==> src/rtl/symbol_scrambler.sv <==
// Frame-aware I/Q symbol scrambler: headers pass through unchanged, payload symbols are rotated by the randomizer value.
// Optional build macro SCRAMBLER_LENGTH_CHECK_EN: a start-of-frame seen mid-frame flags o_len_err and restarts the frame.
module symbol_scrambler #(
  parameter int W       = 8,
  parameter int HDR_LEN = 90,
  parameter int PAY_LEN = 8100
) (
  input  logic         i_clk,
  input  logic         i_reset_n,
  input  logic         i_valid,
  output logic         o_ready,
  input  logic [W-1:0] i_sym_i,
  input  logic [W-1:0] i_sym_q,
  input  logic         i_sof,
  input  logic [1:0]   i_rnd,
  output logic         o_rnd_reset,
  output logic         o_rnd_en,
  output logic         o_valid,
  input  logic         i_ready,
  output logic [W-1:0] o_sym_i,
  output logic [W-1:0] o_sym_q,
  output logic         o_sof,
  output logic         o_eof,
  output logic         o_len_err
);

  localparam int CNT_MAX = (HDR_LEN > PAY_LEN) ? HDR_LEN : PAY_LEN;
  localparam int CW      = $clog2(CNT_MAX + 1);

  localparam logic [CW-1:0] HDR_LAST = CW'(HDR_LEN - 1);
  localparam logic [CW-1:0] PAY_LAST = CW'(PAY_LEN - 1);
  localparam logic [CW-1:0] CNT_ONE  = CW'(1);
  localparam logic [W-1:0]  MIN_VAL  = {1'b1, {(W-1){1'b0}}};
  localparam logic [W-1:0]  ONE_VAL  = {{(W-1){1'b0}}, 1'b1};

  typedef enum logic [1:0] {
    ST_IDLE,
    ST_HDR,
    ST_PAY
  } state_t;

  state_t        state_reg;
  logic [CW-1:0] count_reg;
  logic          valid_reg;
  logic [W-1:0]  sym_i_reg;
  logic [W-1:0]  sym_q_reg;
  logic          sof_reg;
  logic          eof_reg;
  logic          rnd_reset_reg;
  logic          start_seen_reg;
  logic          prime_reg;

  logic          accept;
  logic          restart_cond;
  logic          frame_start;
  logic          payload_acc;
  logic [W-1:0]  rot_i_next;
  logic [W-1:0]  rot_q_next;

  // Negating the most negative value would overflow, so it clamps to the most positive.
  function automatic logic [W-1:0] sat_neg(input logic [W-1:0] x);
    if (x == MIN_VAL) begin
      return ~MIN_VAL;
    end
    return ~x + ONE_VAL;
  endfunction

  assign o_ready = !valid_reg || i_ready;
  assign accept  = i_valid && o_ready;

`ifdef SCRAMBLER_LENGTH_CHECK_EN
  assign restart_cond = i_sof && (state_reg != ST_IDLE);
`else
  assign restart_cond = 1'b0;
`endif

  assign frame_start = accept && i_sof && ((state_reg == ST_IDLE) || restart_cond);
  assign payload_acc = accept && (state_reg == ST_PAY) && !restart_cond;

  // One randomizer advance per payload symbol, plus the priming pulse after a frame start.
  assign o_rnd_en = prime_reg || payload_acc;

  always_comb begin
    rot_i_next = i_sym_i;
    rot_q_next = i_sym_q;
    case (i_rnd)
      2'd1: begin
        rot_i_next = sat_neg(i_sym_q);
        rot_q_next = i_sym_i;
      end
      2'd2: begin
        rot_i_next = sat_neg(i_sym_i);
        rot_q_next = sat_neg(i_sym_q);
      end
      2'd3: begin
        rot_i_next = i_sym_q;
        rot_q_next = sat_neg(i_sym_i);
      end
      default: begin
        rot_i_next = i_sym_i;
        rot_q_next = i_sym_q;
      end
    endcase
  end

  always_ff @(posedge i_clk or negedge i_reset_n) begin
    if (!i_reset_n) begin
      state_reg      <= ST_IDLE;
      count_reg      <= '0;
      valid_reg      <= 1'b0;
      sym_i_reg      <= '0;
      sym_q_reg      <= '0;
      sof_reg        <= 1'b0;
      eof_reg        <= 1'b0;
      rnd_reset_reg  <= 1'b1;
      start_seen_reg <= 1'b0;
      prime_reg      <= 1'b0;
    end else begin
      rnd_reset_reg  <= frame_start;
      start_seen_reg <= frame_start;
      prime_reg      <= start_seen_reg;
      // The output register only moves when it is empty or being drained.
      if (o_ready) begin
        valid_reg <= 1'b0;
        sof_reg   <= 1'b0;
        eof_reg   <= 1'b0;
        if (accept) begin
          if (frame_start) begin
            valid_reg <= 1'b1;
            sym_i_reg <= i_sym_i;
            sym_q_reg <= i_sym_q;
            sof_reg   <= 1'b1;
            state_reg <= ST_HDR;
            count_reg <= CNT_ONE;
          end else begin
            case (state_reg)
              ST_HDR: begin
                valid_reg <= 1'b1;
                sym_i_reg <= i_sym_i;
                sym_q_reg <= i_sym_q;
                if (count_reg == HDR_LAST) begin
                  state_reg <= ST_PAY;
                  count_reg <= '0;
                end else begin
                  count_reg <= count_reg + CNT_ONE;
                end
              end
              ST_PAY: begin
                valid_reg <= 1'b1;
                sym_i_reg <= rot_i_next;
                sym_q_reg <= rot_q_next;
                if (count_reg == PAY_LAST) begin
                  eof_reg   <= 1'b1;
                  state_reg <= ST_IDLE;
                  count_reg <= '0;
                end else begin
                  count_reg <= count_reg + CNT_ONE;
                end
              end
              default: begin
                state_reg <= ST_IDLE;
                count_reg <= '0;
              end
            endcase
          end
        end
      end
    end
  end

`ifdef SCRAMBLER_LENGTH_CHECK_EN
  logic len_err_reg;

  always_ff @(posedge i_clk or negedge i_reset_n) begin
    if (!i_reset_n) begin
      len_err_reg <= 1'b0;
    end else if (accept && restart_cond) begin
      len_err_reg <= 1'b1;
    end
  end

  assign o_len_err = len_err_reg;
`else
  assign o_len_err = 1'b0;
`endif

  assign o_valid     = valid_reg;
  assign o_sym_i     = sym_i_reg;
  assign o_sym_q     = sym_q_reg;
  assign o_sof       = sof_reg;
  assign o_eof       = eof_reg;
  assign o_rnd_reset = rnd_reset_reg;

endmodule

==> config.mk <==
export PLATFORM = ihp-sg13g2
export DESIGN_NAME = symbol_scrambler
export DESIGN_NICKNAME = d
export VERILOG_FILES = /design/src/rtl/symbol_scrambler.sv
export SDC_FILE = /design/constraint.sdc
export NUM_CORES = 1
export LEC_CHECK = 0
export BUFFER_PORTS_ARGS = -buffer_cell sg13g2_buf_2
export CAP_MARGIN = 30
export CELL_PAD_IN_SITES_DETAIL_PLACEMENT = 1
export CELL_PAD_IN_SITES_GLOBAL_PLACEMENT = 1
export CORE_MARGIN = 17
export CORE_UTILIZATION = 40
export DETAILED_ROUTE_END_ITERATION = 8
export GPL_ROUTABILITY_DRIVEN = 1
export GPL_TIMING_DRIVEN = 0
export HOLD_SLACK_MARGIN = 0.1
export PLACE_DENSITY_LB_ADDON = 0.1
export SLEW_MARGIN = 20
export SYNTH_ARGS = -nofsm -noshare
export SYNTH_HDL_FRONTEND = slang
export SYNTH_SLANG_ARGS = --single-unit
==> constraint.sdc <==
create_clock -name i_clk -period 1.32 [get_ports i_clk]
set_clock_uncertainty 0.15 [all_clocks]
set_input_delay 0.396 -clock i_clk [delete_from_list [all_inputs] [get_ports i_clk]]
set_output_delay 0.396 -clock i_clk [all_outputs]
set_load 0.05 [all_outputs]
==> results of run 1 <==
==> area by class of cell <==
| type | count | share of cell area [%] |
|---|---|---|
| plain buffers | 10 | 1.99 |
| clock inverters | 3 | 0.275 |
| tie cells | 1 | 0.122 |
| clock buffers | 13 | 2.69 |
| inverters | 20 | 1.96 |
| flip-flops and latches | 37 | 30.8 |
| repair buffers | 109 | 18.7 |
| multi-input cells | 247 | 43.5 |
==> report_power, final <==
group	total (uW)	internal [uW]	switching, uW
combinational	674	263	412
sequential	1820	1710	109
clock	597	291	305
==> kinds of logic after synthesis <==
group	share of synthesized area (%)
other	0.159
AO/OA/AOI/OAI	18.5
buffers and inverters	5.64
AND/OR/NAND/NOR	31.4
multiplexers	0.398
flip-flops	39.7
XOR/XNOR	4.13
==> layer usage <==
| metal | share of wire [%] | GRT usage [%] | vias up |
|---|---|---|---|
| Metal1 | - | - | 1402 |
| Metal2 | 48 | 19.8 | 1313 |
| Metal5 | 0.53 | 0.146 | - |
| Metal4 | 3.1 | 0.281 | 4 |
| Metal3 | 49 | 15.2 | 62 |
==> stage by stage <==
step	setup slack, ns	total power [uW]	cells	TNS, ns
finish	-0.174	3090	440	-0.329
global route	-0.245	3220	440	-1.58
floorplan	-0.260	2180	316	-0.260
CTS	-0.319	3030	404	-1.73
global placement	-0.409	2380	359	-6.07
detailed placement	-0.763	2410	376	-13.40
==> cells in the mapped netlist (7+ instances only) <==
master	number
nand2b_1	13
xor2_1	11
nor2_1	21
inv_1	19
dfrbpq_1	37
o21ai_1	33
nor3_1	15
and2_1	9
a221oi_1	12
a22oi_1	15
nand3_1	15
nand2_1	31
a21oi_1	16
nand4_1	7
==> worst max-delay path: cells and delay by family (launching register included) <==
kind	cells	cell delay, ns
flops	1	0.19
simple gates	3	0.27
buf+inv	3	0.25
==> path summary, 6_finish.rpt <==
check	end	cells after the start	from	slack (ns)
max in group asynchronous	count_reg[6]	4	i_reset_n	0.10
max reg2reg	o_sym_q[5]	10	state_reg[1]	-0.03
min	o_sym_q[5]	2	o_sym_q[5]	0.14
min reg2reg	o_sym_q[5]	2	o_sym_q[5]	0.14
min in group asynchronous	o_sym_q[5]	2	i_reset_n	0.35
max	o_rnd_en	6	o_valid	-0.17
==> placed cells by master (no fill, tap or decap), types with 13 or more instances in the layout <==
master    instances
nor2_1           18
nand2_1          29
buf_1            53
o21ai_1          33
a21oi_1          13
inv_1            21
dfrbpq_1         28
a22oi_1          15
nor3_1           13
buf_2            53
nand3_1          15
buf_4            14
==> repair_timing <==
action / 4_1_cts / 5_1_grt
hold endpoints to repair: 1 / 0
pin swaps: 4 / 30
hold buffers: 1 / 0
setup buffers: 12 / 39
setup endpoints to repair: 32 / 33
gates resized for setup: 30 / 39
==> impl_metrics.py, run 1 <==
metrics = {
    "setup_path": {
        "critical_path_required_ns": 0.77,
        "criticalPathCategory": "reg -> out",
        "slowest_delay_ns": 0.19,
        "worst_setup_path_end_kind": "output pin",
        "crit_arrival_ns": 0.95,
        "cp_max_fo": 5,
        "cpMaxStageDelayCell": "dfrbpq_2",
        "path_cells": "nor2b_2 -> inv_4 -> nand3_1 -> buf_4 -> nand2b_1 -> buf_8",
        "worst_setup_path_start_kind": "flip-flop",
    },
    "synth": {
        "synth_seq_area_share_pct": 39.7,
        "syn_area_per_cell_um2": 14.4,
        "synth.largest_area_cell": "dfrbpq_1",
        "synth_top_area_share_pct": 39.7,
        "ys_top_cells_by_area": "dfrbpq_1 (40%), o21ai_1 (6.6%), nand2_1 (4.9%)",
        "synth_flop_cell": "dfrbpq_1",
        "syn-cell-area_um2": 4570,
        "ys_seq_elements": 37,
        "syn_nets": 339,
        "ys_warn_count": 1,
        "syn_inst": 316,
        "ys_types": 37,
    },
    "clock_network": {
        "clock-root-buffer": "buf_4",
        "cts_sinks": 37,
        "cts_tree": "built",
        "worstSkewPairLatency_ns": 0.23,
        "h-tree-depth": 3,
        "cts_max_path_buffers": 2,
        "numCtsBuffers": 9,
        "clkTransAtPathRegs_ns": 0.05,
    },
    "placed_design": {
        "place_area_um2": 5080,
        "dpl.hpwl_um": 9150,
        "port_buffers": 43,
        "place.gp.congestion": 0.482,
    },
    "detailed_routing": {
        "wire_per_inst_um": 29.6,
        "wl_metal4_um": 400,
        "wl_metal2_um": 6230,
        "drtPass1Iterations": 4,
        "avgViaCountPerCell": 6.32,
        "wirelength_um": 13000,
        "drt-initial-drc-count": 227,
        "vias": 2781,
        "remaining_drc_errors": 0,
        "drtAntennaViolNets": 0,
        "wl_metal3_um": 6330,
    },
    "die": {
        "core_um2": 10800,
        "n_tap_cell": 0,
        "ios": 46,
        "rows": 27,
        "die-area_um2": 19800,
        "chipHeight_um": 141,
        "die_w_um": 141,
        "initial_core_util_pct": 42.2,
    },
    "sta": {
        "fmax_ghz": 0.669,
        "max_slew_margin_pct": 84.7,
        "setup_ws_ns": -0.174,
        "slew_viol_final": 0,
        "holdWs_ns": 0.139,
        "hold_viol": 0,
        "finalCritPeriodShare_pct": 113,
        "min_period_ns": 1.49,
        "drv_fanout": 0,
        "rsz0062_at_grt": "yes",
        "tightest_slew_ns": 0.384,
        "finalSetupViolCount": 10,
    },
    "power_and_ir_drop": {
        "pwr_density_cell_nw_per_um2": 521,
        "p_leak_uw": 0.293,
        "ir_drop_mv": 4.80,
    },
    "global_route": {
        "grt_overflow": 0,
        "grt_max_degree": 9,
        "grt_pass1_wl_um": 19100,
        "track_usage_pct": 8.75,
        "grt_pass1_vias": 2815,
        "antenna_found_initial": 0,
    },
    "cells_and_area": {
        "final_area_um2": 5940,
        "ff_latch_area_um2": 1830,
        "largest_register_ffs": 13,
        "multiInputGateArea_um2": 2580,
        "syn_to_final_growth_pct": 30.0,
        "final_util_pct": 54.8,
        "final_nets": 458,
        "antennaDiodeCount": 0,
        "drive_gt1_share_pct": 26.8,
        "fillers": 781,
    },
    "status": {
        "failed_checks": "negative setup slack",
        "status": "complete, but fails checks",
    },
    "worst_hold_path": {
        "min_path_type": "reg -> reg",
    },
    "job": {
        "maxCapViolCount": 0,
    },
}
No activity file was read; power rests on OpenSTA's default activity.
==> run 2, diff against run 1 <==
MAX_ROUTING_LAYER = Metal4   (was unset)
==> run 2 against run 1 <==
  * Sequential power hardly changed
  * Critical path depth stayed put
  * The run still ends with negative setup slack unresolved
  * Worst hold slack better by 0.0025 ns
  * Combinational power is 0.6% lower
  * Maximum frequency hardly changed
  * Clock-buffer cell count stayed put
  * Cell count stayed put
  * Sequential cell count stayed put
  * Worst setup slack hardly changed
  * Sequential share of layout area is 0.076 points higher
==> impl_metrics.py, run 2 (same netlist as run 1, synthesis figures left out) <==
metrics = {
    "setup_path": {
        "criticalPathCategory": "reg -> out",
        "worst_setup_path_end_kind": "output pin",
        "cpMaxStageDelayCell": "dfrbpq_2",
        "worst_setup_path_start_kind": "flip-flop",
        "r2r_start": "state_reg[1]",
        "crit_start": "o_valid",
        "critPathBufInv": 3,
        "critical_path_required_ns": 0.77,
        "crit_arrival_ns": 0.95,
        "critPathTopFamily": "simple AND/OR/NAND/NOR gates",
        "reg2reg_slack_ns": 0.01,
        "cp_max_fo": 5,
        "path_cells": "nor2b_2 -> inv_4 -> nand3_1 -> buf_4 -> nand2b_1 -> buf_8",
        "slowest_delay_ns": 0.19,
    },
    "global_route": {
        "track_usage_pct": 12.1,
        "grt_pass1_wl_um": 19100,
        "antenna_found_initial": 0,
        "grt_max_degree": 9,
        "grt_pass1_vias": 2845,
        "grt_overflow": 0,
    },
    "cells_and_area": {
        "largest_register_ffs": 13,
        "most-common-layout-cells": "buf_2 (53), buf_1 (53), o21ai_1 (33), nand2_1 (29), dfrbpq_1 (28)",
        "syn_to_final_growth_pct": 29.7,
        "multiInputGateArea_um2": 2590,
        "drive_gt1_share_pct": 27.0,
        "fillers": 780,
        "ff_latch_area_um2": 1830,
        "final_nets": 458,
        "antennaDiodeCount": 0,
        "final_area_um2": 5920,
    },
    "sta": {
        "rsz0062_at_grt": "yes",
        "finalSetupViolCount": 1,
        "slew_viol_final": 0,
        "drv_fanout": 0,
        "fmax_ghz": 0.669,
        "finalCritPeriodShare_pct": 113,
        "setup_ws_ns": -0.174,
        "tns_ns": -0.174,
        "holdWs_ns": 0.141,
        "hold_viol": 0,
        "max_slew_margin_pct": 85.3,
        "min_period_ns": 1.49,
        "tightest_slew_ns": 0.369,
    },
    "power_and_ir_drop": {
        "pwr_density_cell_nw_per_um2": 522,
        "p_leak_uw": 0.293,
        "ir_drop_mv": 4.29,
    },
    "placed_design": {
        "place_area_um2": 5080,
        "dpl.hpwl_um": 9150,
        "port_buffers": 43,
        "place.gp.congestion": 0.596,
    },
    "detailed_routing": {
        "wirelength_um": 12900,
        "wl_metal2_um": 6210,
        "wl_metal3_um": 6380,
        "remaining_drc_errors": 0,
        "wire_per_inst_um": 29.4,
        "vias": 2777,
        "drtAntennaViolNets": 0,
        "drt-initial-drc-count": 247,
        "drtPass1Iterations": 4,
        "routed.top_layer": "Metal4",
        "wl_metal4_um": 338,
        "avgViaCountPerCell": 6.31,
    },
    "die": {
        "rows": 27,
        "die-area_um2": 19800,
        "chipHeight_um": 141,
        "ios": 46,
        "die_w_um": 141,
        "n_tap_cell": 0,
        "core_um2": 10800,
        "initial_core_util_pct": 42.2,
    },
    "job": {
        "maxCapViolCount": 0,
    },
    "clock_network": {
        "cts_tree": "built",
        "numCtsBuffers": 9,
        "clock-root-buffer": "buf_4",
        "cts_sinks": 37,
        "worstSkewPairLatency_ns": 0.24,
        "h-tree-depth": 3,
        "clkTransAtPathRegs_ns": 0.05,
        "cts_max_path_buffers": 2,
    },
    "worst_hold_path": {
        "hold_path.startpoint": "o_sym_q[5]",
        "min_path_type": "reg -> reg",
    },
    "status": {
        "failed_checks": "negative setup slack",
        "status": "complete, but fails checks",
    },
}
run 2: cell count changes in the layout (fill, tap and decap cells not counted):
cell    delta
buf_16     -1
buf_8      +1
nor3_2     +1
nor3_1     -1
run 2: worst reg2reg max path: cells and delay by family, from the launching register on:
family | cells | stage delay [ns]
flops | 1 | 0.20
simple gates | 3 | 0.27
compound gates | 2 | 0.22
buf+inv | 4 | 0.35
run 2: repair_timing:
action                     CTS  global route
setup endpoints to repair   32            33
gates resized for setup     30            39
hold buffers                 1             0
cloned                       0             0
pin swaps                    4            30
hold endpoints to repair     1             0
setup buffers               12            39
run 2: final timing paths:
path | cells past startpoint | to
max | 6 | o_rnd_en
min | 2 | o_sym_q[5]
max reg2reg | 9 | o_sym_i[3]
min reg2reg | 2 | o_sym_q[5]
max in group asynchronous | 4 | o_rnd_reset
min in group asynchronous | 2 | o_sym_q[5]
run 2: layout make-up:
class | count | share of cell area, %
Tie cell | 1 | 0.123
Sequential cell | 37 | 30.9
Inverter | 20 | 1.96
Clock buffer | 13 | 2.70
Timing Repair Buffer | 109 | 18.4
Buffer | 10 | 1.99
Multi-Input combinational cell | 247 | 43.7
Clock inverter | 3 | 0.276
run 2: routing by layer:
layer / up-vias / GRT usage [%]
Metal4: 0 / 0.117
Metal2: 1304 / 19.8
Metal5: - / -
Metal1: 1406 / -
Metal3: 67 / 15.4
run 2: report_power, final:
group          internal, uW  switching (uW)
logic                   259             411
registers              1710             108
clock network           291             310
run 2: through the flow:
stage | utilization, % | total power (uW) | cells | setup slack (ns)
6_report | 54.7 | 3090 | 440 | -0.174
5_1_grt | 54.7 | 3220 | 440 | -0.243
3_5_place_dp | 47.0 | 2410 | 376 | -0.763
3_3_place_gp | 45.8 | 2380 | 359 | -0.409
4_1_cts | 50.7 | 3030 | 404 | -0.319
2_1_floorplan | - | 2180 | 316 | -0.260
